$ cat src/rtl/fetch_stage_if.sv
// Fetch-stage bus: PC register hookup, instruction-memory request/response,
// redirect input and the decode-side valid/ready channel.
interface fetch_stage_if #(
   parameter int WIDTH = 32
);
   logic [WIDTH-1:0] pc_cur;
   logic [WIDTH-1:0] pc_next;
   logic             pc_we;
   logic             imem_req_valid;
   logic             imem_req_ready;
   logic [WIDTH-1:0] imem_req_addr;
   logic             imem_rsp_valid;
   logic [31:0]      imem_rsp_data;
   logic             redirect_valid;
   logic [WIDTH-1:0] redirect_pc;
   logic             inst_valid;
   logic             inst_ready;
   logic [31:0]      inst_data;
   logic [WIDTH-1:0] inst_pc;

   modport master (
      input  pc_cur, imem_req_ready, imem_rsp_valid, imem_rsp_data,
             redirect_valid, redirect_pc, inst_ready,
      output pc_next, pc_we, imem_req_valid, imem_req_addr,
             inst_valid, inst_data, inst_pc
   );

   modport slave (
      output pc_cur, imem_req_ready, imem_rsp_valid, imem_rsp_data,
             redirect_valid, redirect_pc, inst_ready,
      input  pc_next, pc_we, imem_req_valid, imem_req_addr,
             inst_valid, inst_data, inst_pc
   );
endinterface

$ cat src/rtl/fetch_stage.sv
// Instruction fetch: issues in-order imem requests from the current PC, buffers
// returned words with their PCs for decode, and squashes in-flight work on redirect.
module fetch_stage #(
   parameter int WIDTH     = 32,
   parameter int BUF_DEPTH = 4
) (
   input logic           clk,
   input logic           reset,
   fetch_stage_if.master bus
);
   localparam int CW = $clog2(BUF_DEPTH + 1);
   localparam int PW = $clog2(BUF_DEPTH);
   localparam logic [CW-1:0]    CNT_ONE    = CW'(1);
   localparam logic [PW-1:0]    PTR_ONE    = PW'(1);
   localparam logic [CW:0]      DEPTH_W    = (CW + 1)'(BUF_DEPTH);
   localparam logic [WIDTH-1:0] ALIGN_MASK = ~(WIDTH'(3));
   localparam logic [WIDTH-1:0] PC_STEP    = WIDTH'(4);

   logic [WIDTH-1:0] buf_pc   [BUF_DEPTH];
   logic [31:0]      buf_data [BUF_DEPTH];
   logic [WIDTH-1:0] fly_pc   [BUF_DEPTH];
   logic [PW-1:0]    rd_ptr;
   logic [PW-1:0]    wr_ptr;
   logic [PW-1:0]    fly_rd;
   logic [PW-1:0]    fly_wr;
   logic [CW-1:0]    occupancy;
   logic [CW-1:0]    outstanding;
   logic [CW-1:0]    drop_cnt;

   logic             inst_valid;
   logic             pop;
   logic             credit;
   logic             req_valid;
   logic             req_fire;
   logic             rsp_ok;
   logic             rsp_keep;
   logic [CW:0]      used;
   logic [CW-1:0]    drop_load;

   // Credits count both in-flight requests and buffered words, so a response
   // always finds a free buffer slot.
   always_comb begin
      inst_valid = (occupancy != '0) & ~bus.redirect_valid & ~reset;
      pop        = inst_valid & bus.inst_ready;
      used       = {1'b0, outstanding} + {1'b0, occupancy} - {{CW{1'b0}}, pop};
      credit     = (used < DEPTH_W);
      req_valid  = credit & ~bus.redirect_valid & ~reset;
      req_fire   = req_valid & bus.imem_req_ready;
      rsp_ok     = bus.imem_rsp_valid & (outstanding != '0) & ~reset;
      rsp_keep   = rsp_ok & (drop_cnt == '0) & ~bus.redirect_valid;
      drop_load  = rsp_ok ? (outstanding - CNT_ONE) : outstanding;
   end

   assign bus.imem_req_valid = req_valid;
   assign bus.imem_req_addr  = bus.pc_cur;
   assign bus.pc_we          = ~reset & (bus.redirect_valid | req_fire);
   assign bus.pc_next        = bus.redirect_valid ? (bus.redirect_pc & ALIGN_MASK)
                                                  : (bus.pc_cur + PC_STEP);

   assign bus.inst_valid     = inst_valid;
   assign bus.inst_data      = buf_data[rd_ptr];
   assign bus.inst_pc        = buf_pc[rd_ptr];

   // Control state: pointers and counters.  A redirect leaves exactly the
   // requests still in flight after this cycle marked for discard.
   always_ff @(posedge clk) begin
      if (reset) begin
         rd_ptr      <= '0;
         wr_ptr      <= '0;
         occupancy   <= '0;
         fly_rd      <= '0;
         fly_wr      <= '0;
         outstanding <= '0;
         drop_cnt    <= '0;
      end else begin
         if (req_fire) fly_wr <= fly_wr + PTR_ONE;
         if (rsp_ok)   fly_rd <= fly_rd + PTR_ONE;

         case ({req_fire, rsp_ok})
            2'b10:   outstanding <= outstanding + CNT_ONE;
            2'b01:   outstanding <= outstanding - CNT_ONE;
            default: outstanding <= outstanding;
         endcase

         if (bus.redirect_valid) begin
            drop_cnt  <= drop_load;
            rd_ptr    <= '0;
            wr_ptr    <= '0;
            occupancy <= '0;
         end else begin
            if (rsp_ok && (drop_cnt != '0)) drop_cnt <= drop_cnt - CNT_ONE;
            if (rsp_keep) wr_ptr <= wr_ptr + PTR_ONE;
            if (pop)      rd_ptr <= rd_ptr + PTR_ONE;
            case ({rsp_keep, pop})
               2'b10:   occupancy <= occupancy + CNT_ONE;
               2'b01:   occupancy <= occupancy - CNT_ONE;
               default: occupancy <= occupancy;
            endcase
         end
      end
   end

   // Data storage carries no reset; validity is tracked by the control state.
   always_ff @(posedge clk) begin
      if (req_fire) fly_pc[fly_wr] <= bus.pc_cur;
      if (rsp_keep) begin
         buf_pc[wr_ptr]   <= fly_pc[fly_rd];
         buf_data[wr_ptr] <= bus.imem_rsp_data;
      end
   end
endmodule

$ cat src/flat_wrapper.sv
// flat-port wrapper written by rule: the top's interface ports become plain ports
module fetch_stage_flat 
#(
   parameter int WIDTH     = 32,
   parameter int BUF_DEPTH = 4
)
  (clk, reset, bus_pc_cur, bus_imem_req_ready, bus_imem_rsp_valid, bus_imem_rsp_data, bus_redirect_valid, bus_redirect_pc, bus_inst_ready, bus_pc_next, bus_pc_we, bus_imem_req_valid, bus_imem_req_addr, bus_inst_valid, bus_inst_data, bus_inst_pc);
  fetch_stage_if #(.WIDTH(WIDTH)) bus_i ();
  input logic clk;
  input logic reset;
  input wire logic [$bits(bus_i.pc_cur)-1:0] bus_pc_cur;
  input wire logic [$bits(bus_i.imem_req_ready)-1:0] bus_imem_req_ready;
  input wire logic [$bits(bus_i.imem_rsp_valid)-1:0] bus_imem_rsp_valid;
  input wire logic [$bits(bus_i.imem_rsp_data)-1:0] bus_imem_rsp_data;
  input wire logic [$bits(bus_i.redirect_valid)-1:0] bus_redirect_valid;
  input wire logic [$bits(bus_i.redirect_pc)-1:0] bus_redirect_pc;
  input wire logic [$bits(bus_i.inst_ready)-1:0] bus_inst_ready;
  output wire logic [$bits(bus_i.pc_next)-1:0] bus_pc_next;
  output wire logic [$bits(bus_i.pc_we)-1:0] bus_pc_we;
  output wire logic [$bits(bus_i.imem_req_valid)-1:0] bus_imem_req_valid;
  output wire logic [$bits(bus_i.imem_req_addr)-1:0] bus_imem_req_addr;
  output wire logic [$bits(bus_i.inst_valid)-1:0] bus_inst_valid;
  output wire logic [$bits(bus_i.inst_data)-1:0] bus_inst_data;
  output wire logic [$bits(bus_i.inst_pc)-1:0] bus_inst_pc;
  assign bus_i.pc_cur = bus_pc_cur;
  assign bus_i.imem_req_ready = bus_imem_req_ready;
  assign bus_i.imem_rsp_valid = bus_imem_rsp_valid;
  assign bus_i.imem_rsp_data = bus_imem_rsp_data;
  assign bus_i.redirect_valid = bus_redirect_valid;
  assign bus_i.redirect_pc = bus_redirect_pc;
  assign bus_i.inst_ready = bus_inst_ready;
  assign bus_pc_next = bus_i.pc_next;
  assign bus_pc_we = bus_i.pc_we;
  assign bus_imem_req_valid = bus_i.imem_req_valid;
  assign bus_imem_req_addr = bus_i.imem_req_addr;
  assign bus_inst_valid = bus_i.inst_valid;
  assign bus_inst_data = bus_i.inst_data;
  assign bus_inst_pc = bus_i.inst_pc;
  fetch_stage #(.WIDTH(WIDTH), .BUF_DEPTH(BUF_DEPTH)) u_core (.clk(clk), .reset(reset), .bus(bus_i));
endmodule
$ cat config.mk
export PLATFORM = asap7
export DESIGN_NAME = fetch_stage_flat
export DESIGN_NICKNAME = d
export VERILOG_FILES = /design/src/rtl/fetch_stage_if.sv /design/src/rtl/fetch_stage.sv /design/src/flat_wrapper.sv
export SDC_FILE = /design/constraint.sdc
export NUM_CORES = 1
export LEC_CHECK = 0
export ABC_CLOCK_PERIOD_IN_PS = 380
export BUFFER_PORTS_ARGS = -buffer_cell BUFx2_ASAP7_75t_R
export CAP_MARGIN = 20
export CORE_MARGIN = 1
export CORE_UTILIZATION = 35
export CORNER = BC
export CTS_CLUSTER_SIZE = 40
export DETAILED_ROUTE_END_ITERATION = 10
export PLACE_DENSITY = 0.64
export REMOVE_ABC_BUFFERS = 1
export SLEW_MARGIN = 40
export SYNTH_ARGS = -nofsm -noshare
export SYNTH_HDL_FRONTEND = slang
export SYNTH_SLANG_ARGS = --single-unit
export TNS_END_PERCENT = 10
$ cat constraint.sdc
# times in ps, capacitances in fF
create_clock -name clk -period 380 [get_ports clk]
set_input_delay 19 -clock clk [delete_from_list [all_inputs] [get_ports clk]]
set_output_delay 19 -clock clk [all_outputs]
set_load 0.5 [all_outputs]
==> results of run 1 <==
[power breakdown]
part           switching (µW)  internal (µW)  total [µW]
logic                     583            879        1460
registers                 131           2040        2170
clock network             603            753        1360
[timing repair]
item / in CTS / in global routing
hold buffers: 314 / 0
hold endpoints to repair: 276 / 0
setup buffers: 0 / 0
[layout make-up]
cell class	count	area, µm²	area share (%)
well taps	263	7.669	2.299
inverters	209	9.156	2.744
flip-flops and latches	405	118.2	35.41
repair buffers	597	45.46	13.63
clock inverters	3	0.9769	0.2928
multi-input cells	1481	142.2	42.62
clock buffers	39	10.02	3.002
[critical path: cells and delay by family (launching register included)]
kind / cells / cell delay [ps]
DFF: 1 / 61
and+or+nand+nor: 4 / 123
AOI/OAI and AO/OA: 3 / 68
buffers and inverters: 1 / 13
[layout by cell type (no fill, tap or decap), types with 11 or more instances in the layout]
cell / n
DFFHQNx1: 402
XOR2x2: 20
AND3x1: 49
XNOR2x2: 17
OA21x2: 232
AOI21x1: 67
BUFx16f: 20
NAND2x1: 306
AND2x2: 176
OA211x2: 98
BUFx3: 33
BUFx6f: 20
OR3x1: 11
NOR2x1: 141
AO21x1: 321
BUFx2: 549
INVx1: 208
[cells by family (layout without fill, tap and decap cells)]
family	count (synthesis)	after routing	share of synthesized area [%]
AND/OR/NAND/NOR	713	713	22.25
XOR/XNOR	38	38	2.140
buffers and inverters	420	848	8.822
AO/OA/AOI/OAI	729	729	25.37
adder cells (fa/ha/maj)	1	1	0.04597
flip-flops	405	405	41.38
[synth_stat cells]
library cell    n
AND2x2        176
AND3x1         51
AND4x1          8
AND4x2          5
AND5x1          3
AND5x2          3
AO211x2         1
AO21x1        324
AO21x2          2
AO32x1          1
AOI211x1        2
AOI21x1        67
BUFx2         187
BUFx3          19
BUFx4           1
BUFx6f          2
BUFx8           2
DFFHQNx1      405
INVx1         209
MAJx2           1
NAND2x1       306
NAND3x1         2
NOR2x1        141
OA211x2        98
OA21x2        232
OAI21x1         2
OR2x2           6
OR3x1          11
OR4x1           1
XNOR2x2        17
XOR2x1          1
XOR2x2         20
[through the flow]
stage / util, % / hold WS (ps) / instance area, µm²
after CTS: 41.28 / 0.09334 / 333.6
after floorplan: - / 14.26 / 269.4
after detailed placement: 37.09 / 37.52 / 299.8
after global placement: 37.09 / 37.17 / 299.8
final: 41.28 / 4.858 / 333.6
after global routing: 41.28 / 1.596 / 333.6
[layer usage]
| metal | GRT usage [%] | vias to the layer above | share of wire (%) |
|---|---|---|---|
| M1 | - | 8276 | - |
| M2 | 18.34 | 11190 | 41 |
| M3 | 16.49 | 875 | 50 |
| M4 | 1.441 | 145 | 7.1 |
| M5 | 1.327 | 0 | 2.7 |
| M6 | 0 | 0 | 0 |
| M7 | 0 | - | 0 |
[state kept, by name, indices dropped and copies added, names as in the netlist, named ones only]
register	count
u_core.buf_pc	128
u_core.drop_cnt	3
u_core.outstanding	3
u_core.fly_rd	2
u_core.rd_ptr	2
u_core.buf_data	128
u_core.fly_wr	2
u_core.fly_pc	128
u_core.wr_ptr	2
u_core.occupancy	3
[path summary, 6_finish.rpt]
path	cells past startpoint	slack, ps	to
hold reg to reg	1	37	u_core.buf_pc[2][29]$_DFFE_PP_
hold / removal	5	5	u_core.rd_ptr[0]$_SDFFE_PP0P_
setup reg to reg	8	37	u_core.buf_data[3][12]$_DFFE_PP_
setup / recovery	8	18	bus_pc_we
==> impl_metrics.py, run 1 <==
metrics = {
    "synth": {
        "synth_cells": 2306,
        "synth-seq-area-share_pct": 41.38,
        "syn_area_um2": 285.4,
        "synthTopCellsByArea": "DFFHQNx1, AO21x1, NAND2x1",
        "yosysTopAreaCell": "DFFHQNx1",
        "yosys.area.top_type_share_pct": 41.38,
        "synthDistinctLibCells": 32,
        "syn_area_per_cell_um2": 0.1238,
        "yosys_warnings": 1,
        "synth_seq_cells": 405,
    },
    "final_layout": {
        "layout-drive-gt1-share_pct": 44.22,
        "antennaDiodeCount": 0,
        "syn_to_final_growth_pct": 16.90,
        "nNetsFinal": 2819,
        "final_cells": 2997,
        "num-fill-cells": 3878,
    },
    "clocking": {
        "tritoncts": "done",
        "clkTransAtPathRegs_ps": 17,
        "clk_latency_ps": 76,
        "cts_sinks": 405,
        "cts_buffers": 23,
        "htree_levels": 1,
        "cts_root_buffer": "BUFx8",
        "clk_path_buf_depth": 3,
        "cts-resized-gates": 0,
    },
    "min_path": {
        "worstHoldStart": "bus_inst_ready",
        "min-delay-path-class": "input pin to flip-flop",
    },
    "grt": {
        "grtUsageTotal_pct": 7.784,
        "grt_pass1_vias": 19480,
        "grt_pass1_wl_um": 9683,
        "overflow": 0,
        "grt_max_degree": 65,
    },
    "timing": {
        "rsz0062_at_grt": "no",
        "fin_worst_skew_ps": 10.05,
        "layout_setup_ws_ps": 18.48,
        "report.final.setup_viol": 0,
        "clock.fmax_mhz": 2766,
        "finalHoldViolCount": 0,
        "min_period_ps": 361.5,
        "maxSlewViolCount": 0,
        "tns_ps": 0,
        "fin_crit_sh_pct": 95.14,
        "slew-limit-headroom_pct": 44.43,
        "tightest_slew_ps": 177.8,
    },
    "critical_path": {
        "path_common_cell": "AND4x1",
        "critPathArrivalTime_ps": 343,
        "end_kind": "output port",
        "cp_slowest_cell": "DFFHQNx1",
        "worstSetupPathType": "flip-flop to output port",
        "max_stage_delay_ps": 61,
        "critPathMaxFanout": 9,
        "start_kind": "flip-flop",
        "worstSetupStartpoint": "u_core.occupancy[1]$_SDFFE_PP0P_",
        "r2r_start": "u_core.outstanding[1]$_SDFFE_PP0P_",
        "cp_data_required_time_ps": 361,
        "path_cells": "NAND3x1 > AND4x1 > AND4x1 > AOI211x1 > AO21x1 > NAND2x1 > OA21x2 > BUFx2",
    },
    "placement": {
        "io_buffers": 230,
        "routabilityCongestion": 0.5396,
        "hpwl_um": 4004,
        "dp_cells": 2641,
        "dpl_worst_slack_ps": 59.07,
    },
    "routing": {
        "wl_per_cell_um": 2.052,
        "avgViaCountPerCell": 6.837,
        "m2_length_um": 2498,
        "final_antenna_net_count": 0,
        "wl_m4_um": 437,
        "routed_wl_um": 6151,
        "vias": 20490,
        "wl_m3_um": 3048,
        "drc_errors": 0,
        "first_pass_iters": 4,
        "detail_route.iter0.violations": 461,
    },
    "power_and_ir_drop": {
        "vdd_drop_max_uv": 4497,
        "report.power.total_uw": 4988,
        "leakagePower_uw": 0.2314,
        "p_per_area_nw_per_um2": 14950,
    },
    "status": {
        "status": "finished clean",
    },
    "floorplan": {
        "die_w_um": 30.56,
        "io_pins": 233,
        "rows": 105,
        "die_height_um": 30.56,
        "core_area_um2": 808.3,
        "dieArea_um2": 933.7,
        "start_util_pct": 35.31,
    },
    "run": {
        "max_cap_viol_count": 0,
    },
}
No activity file was read; power rests on OpenSTA's default activity.
==> run 2, diff against run 1 <==
--- a/config.mk
+++ b/config.mk
@@ -5,7 +5,6 @@
 export SDC_FILE = /design/constraint.sdc
 export NUM_CORES = 1
 export LEC_CHECK = 0
-export ABC_CLOCK_PERIOD_IN_PS = 380
 export BUFFER_PORTS_ARGS = -buffer_cell BUFx2_ASAP7_75t_R
 export CAP_MARGIN = 20
 export CORE_MARGIN = 1
==> constraint.sdc (replaced) <==
# times in ps, capacitances in fF
create_clock -name clk -period 360 [get_ports clk]
set_input_delay 18 -clock clk [delete_from_list [all_inputs] [get_ports clk]]
set_output_delay 18 -clock clk [all_outputs]
set_load 10 [all_outputs]
==> run 2 against run 1 <==
- setup slack worse by 10 ps
- design area hardly changed
- power is 14% higher
- critical path type is now input pin to output port
- die area stayed put
- highest routed layer unchanged
==> impl_metrics.py, run 2 (synthesis gave the netlist of run 1 again) <==
metrics = {
    "critical_path": {
        "max_stage_delay_ps": 36,
        "path_common_cell": "BUFx2",
        "cp_slowest_cell": "AND5x2",
        "start_kind": "input pin",
        "worstSetupPathType": "input pin to output port",
        "end_kind": "output port",
        "path_delay_family": "simple AND/OR/NAND/NOR gates",
        "r2r_start": "u_core.occupancy[1]$_SDFFE_PP0P_",
        "crit_buf_inv": 5,
        "critPathArrivalTime_ps": 334,
        "worstSetupStartpoint": "bus_pc_cur[6]",
        "critPathMaxFanout": 5,
        "path_cells": "BUFx2 > BUFx2 > BUFx2 > BUFx2 > AND5x2 > AND5x2 > AND5x2 > AND4x2 > AND4x2 > AND4x2 > XOR2x1 > AO21x2 > BUFx3",
        "cp_data_required_time_ps": 342,
    },
    "status": {
        "status": "finished clean",
    },
    "routing": {
        "avgViaCountPerCell": 6.794,
        "detail_route.iter0.violations": 462,
        "wl_per_cell_um": 2.064,
        "drc_errors": 0,
        "vias": 20400,
        "first_pass_iters": 4,
        "routed_wl_um": 6199,
        "wl_m3_um": 3091,
        "m2_length_um": 2500,
        "wl_m4_um": 477,
        "final_antenna_net_count": 0,
    },
    "timing": {
        "clock.fmax_mhz": 2843,
        "tightest_slew_ps": 157.3,
        "tns_ps": 0,
        "min_period_ps": 351.7,
        "fin_crit_sh_pct": 97.70,
        "report.final.setup_viol": 0,
        "maxSlewViolCount": 0,
        "finalHoldViolCount": 0,
        "layout_setup_ws_ps": 8.284,
        "slew-limit-headroom_pct": 50.85,
        "rsz0062_at_grt": "no",
        "fin_worst_skew_ps": 8.151,
    },
    "final_layout": {
        "final_cell_mix": "BUFx2, DFFHQNx1, AO21x1, NAND2x1, OA21x2",
        "layout-drive-gt1-share_pct": 44.53,
        "antennaDiodeCount": 0,
        "syn_to_final_growth_pct": 16.83,
        "reg.largest.list": "u_core.buf_data x128, u_core.buf_pc x128, u_core.fly_pc x128",
        "final_cells": 3003,
        "num-fill-cells": 3901,
        "fin_area_um2": 333.4,
        "nNetsFinal": 2825,
        "layout_commonest_cell": "BUFx2",
    },
    "power_and_ir_drop": {
        "report.power.total_uw": 5686,
        "p_per_area_nw_per_um2": 17050,
        "leakagePower_uw": 0.2317,
        "vdd_drop_max_uv": 5049,
    },
    "floorplan": {
        "core_area_um2": 808.3,
        "dieArea_um2": 933.7,
        "die_w_um": 30.56,
        "die_height_um": 30.56,
        "io_pins": 233,
        "rows": 105,
        "start_util_pct": 35.31,
    },
    "placement": {
        "hpwl_um": 3981,
        "dp_cells": 2644,
        "routabilityCongestion": 0.5413,
        "dpl_worst_slack_ps": 35.65,
        "place_area_um2": 299.9,
        "io_buffers": 230,
    },
    "clocking": {
        "clkTransAtPathRegs_ps": 19,
        "clk_path_buf_depth": 3,
        "htree_levels": 1,
        "clk_latency_ps": 74,
        "tritoncts": "done",
        "cts_sinks": 405,
        "cts_root_buffer": "BUFx8",
        "cts_buffers": 23,
        "cts_setup_buffers": 0,
    },
    "run": {
        "max_cap_viol_count": 0,
    },
    "grt": {
        "grt_pass1_vias": 19510,
        "grt_max_degree": 65,
        "grtUsageTotal_pct": 7.888,
        "overflow": 0,
        "grt_pass1_wl_um": 9806,
    },
    "min_path": {
        "worstHoldStart": "bus_pc_cur[20]",
        "min-delay-path-class": "input pin to flip-flop",
    },
}
[run 2: changes by cell type in the layout (fill, tap and decap cells not counted), sizes merged]
| cell | change |
|---|---|
| BUF | +1 |
| CKINVDC | -2 |
| INV | +7 |
[run 2: cell type report]
cell class              instances  area (µm²)  share of cell area, %
well taps                     263       7.669                  2.300
inverters                     209       9.156                  2.746
repair buffers                603       46.23                  13.87
clock inverters                 8      0.7873                 0.2361
flip-flops and latches        405       118.2                  35.44
clock buffers                  34       8.996                  2.698
multi-input cells            1481       142.4                  42.71
[run 2: worst paths after layout]
check	end	slack, ps	cells after the start
worst max-delay path	bus_pc_next[31]	8	13
worst max register to register	u_core.fly_pc[0][21]$_DFFE_PP_	37	10
worst min-delay path	u_core.fly_pc[0][20]$_DFFE_PP_	3	5
worst min register to register	u_core.buf_pc[2][9]$_DFFE_PP_	37	1
[run 2: through the flow]
stage / hold slack (ps) / util [%]
after floorplan: 13.26 / -
after global placement: 37.21 / 37.10
after detailed placement: 36.77 / 37.10
after CTS: 0.02925 / 41.16
after global routing: 1.406 / 41.25
final: 3.209 / 41.25
[run 2: report_power, final]
group | total, µW | switching (µW) | internal (µW)
Combinational | 2050 | 1120 | 932
Clock | 1350 | 629 | 718
Sequential | 2290 | 136 | 2150
Total | 5690 | 1880 | 3800
[run 2: repair_timing]
item / 4_1_cts / 5_1_grt
endpoints found under the setup margin: 1 / 3
resized for setup: 4 / 3
hold buffers: 315 / 0
pin swaps: 0 / 0
hold endpoints to repair: 276 / 0
[run 2: worst min-delay path, cell delays in order]
cell,delay [ps]
BUFx2,10
BUFx2,12
BUFx2,15
BUFx2,17
OA21x2,17
[run 2: metal layers]
metal | track usage, % | up-vias | share of wire [%]
M2 | 18.07 | 11090 | 40
M5 | 1.202 | 0 | 2.1
M3 | 17.03 | 868 | 50
M7 | 0 | - | 0
M6 | 0 | 0 | 0
M1 | - | 8287 | -
M4 | 1.737 | 157 | 7.7
==> run 3, diff against run 2 <==
--- a/config.mk
+++ b/config.mk
@@ -7,6 +7,7 @@
 export LEC_CHECK = 0
 export BUFFER_PORTS_ARGS = -buffer_cell BUFx2_ASAP7_75t_R
 export CAP_MARGIN = 20
+export CORE_ASPECT_RATIO = 1.1
 export CORE_MARGIN = 1
 export CORE_UTILIZATION = 35
 export CORNER = BC
==> run 3 against run 2 <==
- utilization barely moved
- die area barely moved
- sequential share of layout area is essentially flat
- power down 0.13%
- global-route usage down 0.090 points
- first-iteration DRC count decreased by 27%
- maximum frequency grew 0.70%
- setup slack gained 2.4 ps
- largest cell class unchanged
- largest power group unchanged
==> impl_metrics.py, run 3 (synthesis gave the netlist of run 1 again) <==
metrics = {
    "status": {
        "status": "finished clean",
    },
    "critical_path": {
        "end_kind": "output port",
        "cp_slowest_cell": "AND5x2",
        "max_stage_delay_ps": 36,
        "crit_end": "bus_pc_next[30]",
        "worstRegToRegCells": 8,
        "worstSetupStartpoint": "bus_pc_cur[5]",
        "start_kind": "input pin",
        "r2r_start": "u_core.outstanding[1]$_SDFFE_PP0P_",
        "worstSetupPathType": "input pin to output port",
        "critPathMaxFanout": 5,
        "path_cells": "BUFx2 > BUFx2 > BUFx2 > BUFx2 > AND5x2 > AND5x2 > AND5x2 > AND4x2 > AND4x2 > AND3x1 > XOR2x2 > AO21x2 > BUFx3",
        "critPathArrivalTime_ps": 331,
        "cp_data_required_time_ps": 342,
        "path_common_cell": "BUFx2",
        "r2r_end": "u_core.buf_data[3][19]$_DFFE_PP_",
        "r2r_slack_ps": 31,
    },
    "run": {
        "max_cap_viol_count": 0,
    },
    "placement": {
        "io_buffers": 230,
        "hpwl_um": 4029,
        "routabilityCongestion": 0.5418,
        "dpl_worst_slack_ps": 35.41,
    },
    "timing": {
        "min_period_ps": 349.3,
        "clock.fmax_mhz": 2863,
        "layout_setup_ws_ps": 10.73,
        "slew-limit-headroom_pct": 45.65,
        "maxSlewViolCount": 0,
        "rsz0062_at_grt": "no",
        "report.final.setup_viol": 0,
        "whs_ps": 1.677,
        "fin_crit_sh_pct": 97.02,
        "tightest_slew_ps": 173.9,
        "fin_worst_skew_ps": 10.38,
        "finalHoldViolCount": 0,
    },
    "final_layout": {
        "multi_input_area_um2": 142.3,
        "num-fill-cells": 3858,
        "layout_commonest_cell": "BUFx2",
        "seq_area_um2": 118.2,
        "nNetsFinal": 2817,
        "antennaDiodeCount": 0,
        "final_cell_mix": "BUFx2, DFFHQNx1, AO21x1, NAND2x1, OA21x2",
        "fin_util_pct": 41.28,
        "layout-drive-gt1-share_pct": 44.27,
        "reg.largest.list": "u_core.buf_data x128, u_core.buf_pc x128, u_core.fly_pc x128",
        "syn_to_final_growth_pct": 16.67,
    },
    "grt": {
        "grt_pass1_vias": 19620,
        "grt_pass1_wl_um": 9786,
        "grtUsageTotal_pct": 7.797,
        "grt_max_degree": 65,
        "overflow": 0,
    },
    "routing": {
        "wl_per_cell_um": 2.063,
        "wl_m4_um": 436,
        "drc_errors": 0,
        "wl_m3_um": 3121,
        "m2_length_um": 2489,
        "detail_route.iter0.violations": 339,
        "routed_wl_um": 6203,
        "avgViaCountPerCell": 6.768,
        "first_pass_iters": 3,
        "vias": 20350,
        "final_antenna_net_count": 0,
    },
    "min_path": {
        "holdPathStages": 5,
        "worstHoldStart": "bus_pc_cur[20]",
        "min-delay-path-class": "input pin to flip-flop",
    },
    "floorplan": {
        "dieArea_um2": 933.8,
        "core_area_um2": 806.7,
        "rows": 110,
        "io_pins": 233,
        "start_util_pct": 35.38,
        "die_height_um": 31.95,
        "die_w_um": 29.23,
    },
    "clocking": {
        "cts_setup_buffers": 0,
        "tritoncts": "done",
        "cts_sinks": 405,
        "cts_buffers": 22,
        "clkTransAtPathRegs_ps": 18,
        "htree_levels": 1,
        "clk_latency_ps": 77,
        "clk_path_buf_depth": 3,
        "cts_root_buffer": "BUFx8",
    },
    "power_and_ir_drop": {
        "vdd_drop_max_uv": 7688,
        "p_per_area_nw_per_um2": 17050,
        "leakagePower_uw": 0.2308,
    },
}
[run 3: cell types whose count changed in the layout (fill, tap and decap cells not counted), sizes merged]
cell,delta
INV,-7
BUF,-3
CKINVDC,+1
[run 3: final cells by class]
type | count | share of cell area [%]
timing repair buffer | 596 | 13.64
sequential | 405 | 35.49
clock buffer | 38 | 2.842
tap | 276 | 2.417
multi-input combinational | 1481 | 42.73
inverter | 209 | 2.750
clock inverter | 2 | 0.1357
[run 3: worst min-delay path by stage]
stage                                           end  slack (ps)
global route         u_core.fly_pc[3][27]$_DFFE_PP_           1
CTS                  u_core.fly_pc[1][13]$_DFFE_PP_         0.2
global placement     u_core.buf_pc[2][18]$_DFFE_PP_          37
finish               u_core.fly_pc[2][20]$_DFFE_PP_           2
detailed placement    u_core.buf_pc[2][2]$_DFFE_PP_          38
floorplan           u_core.drop_cnt[0]$_SDFFE_PP0P_          13
[run 3: worst max-delay path, delay by kind of cell]
kind	cells	cell delay [ps]
buffers and inverters	5	71
AOI/OAI and AO/OA	1	15
and+or+nand+nor	6	195
xor gates and xnor gates	1	25
[run 3: per-layer routing]
layer  up-vias  track usage (%)  share of wire, %
M5           0            1.464               2.5
M4         151            1.629               7.0
M6           0                0                 0
M1        8271                -                 -
M3         830            16.89                50
M7           -                0                 0
M2       11100            17.63                40
[run 3: where the power goes]
group / switching [µW] / internal, µW
logic: 1120 / 929
registers: 134 / 2150
clock network: 609 / 735
total: 1860 / 3820
[run 3: metrics by stage]
| stage | power, µW | cells | TNS (ps) | cell area (µm²) |
|---|---|---|---|---|
| final | 5679 | 3007 | 0 | 333.0 |
| after global routing | 5833 | 3007 | 0 | 333.0 |
| after CTS | 5713 | 3007 | 0 | 332.9 |
| after detailed placement | 4317 | 2655 | 0 | 300.2 |
| after global placement | 4301 | 2655 | 0 | 300.2 |
| after floorplan | 3934 | 2095 | -46650 | 269.4 |
[run 3: timing repair]
action / in CTS / in global routing
gates resized for setup: 1 / 4
hold buffers: 312 / 0
endpoints found under the hold margin: 276 / 0
endpoints found under the setup margin: 1 / 3
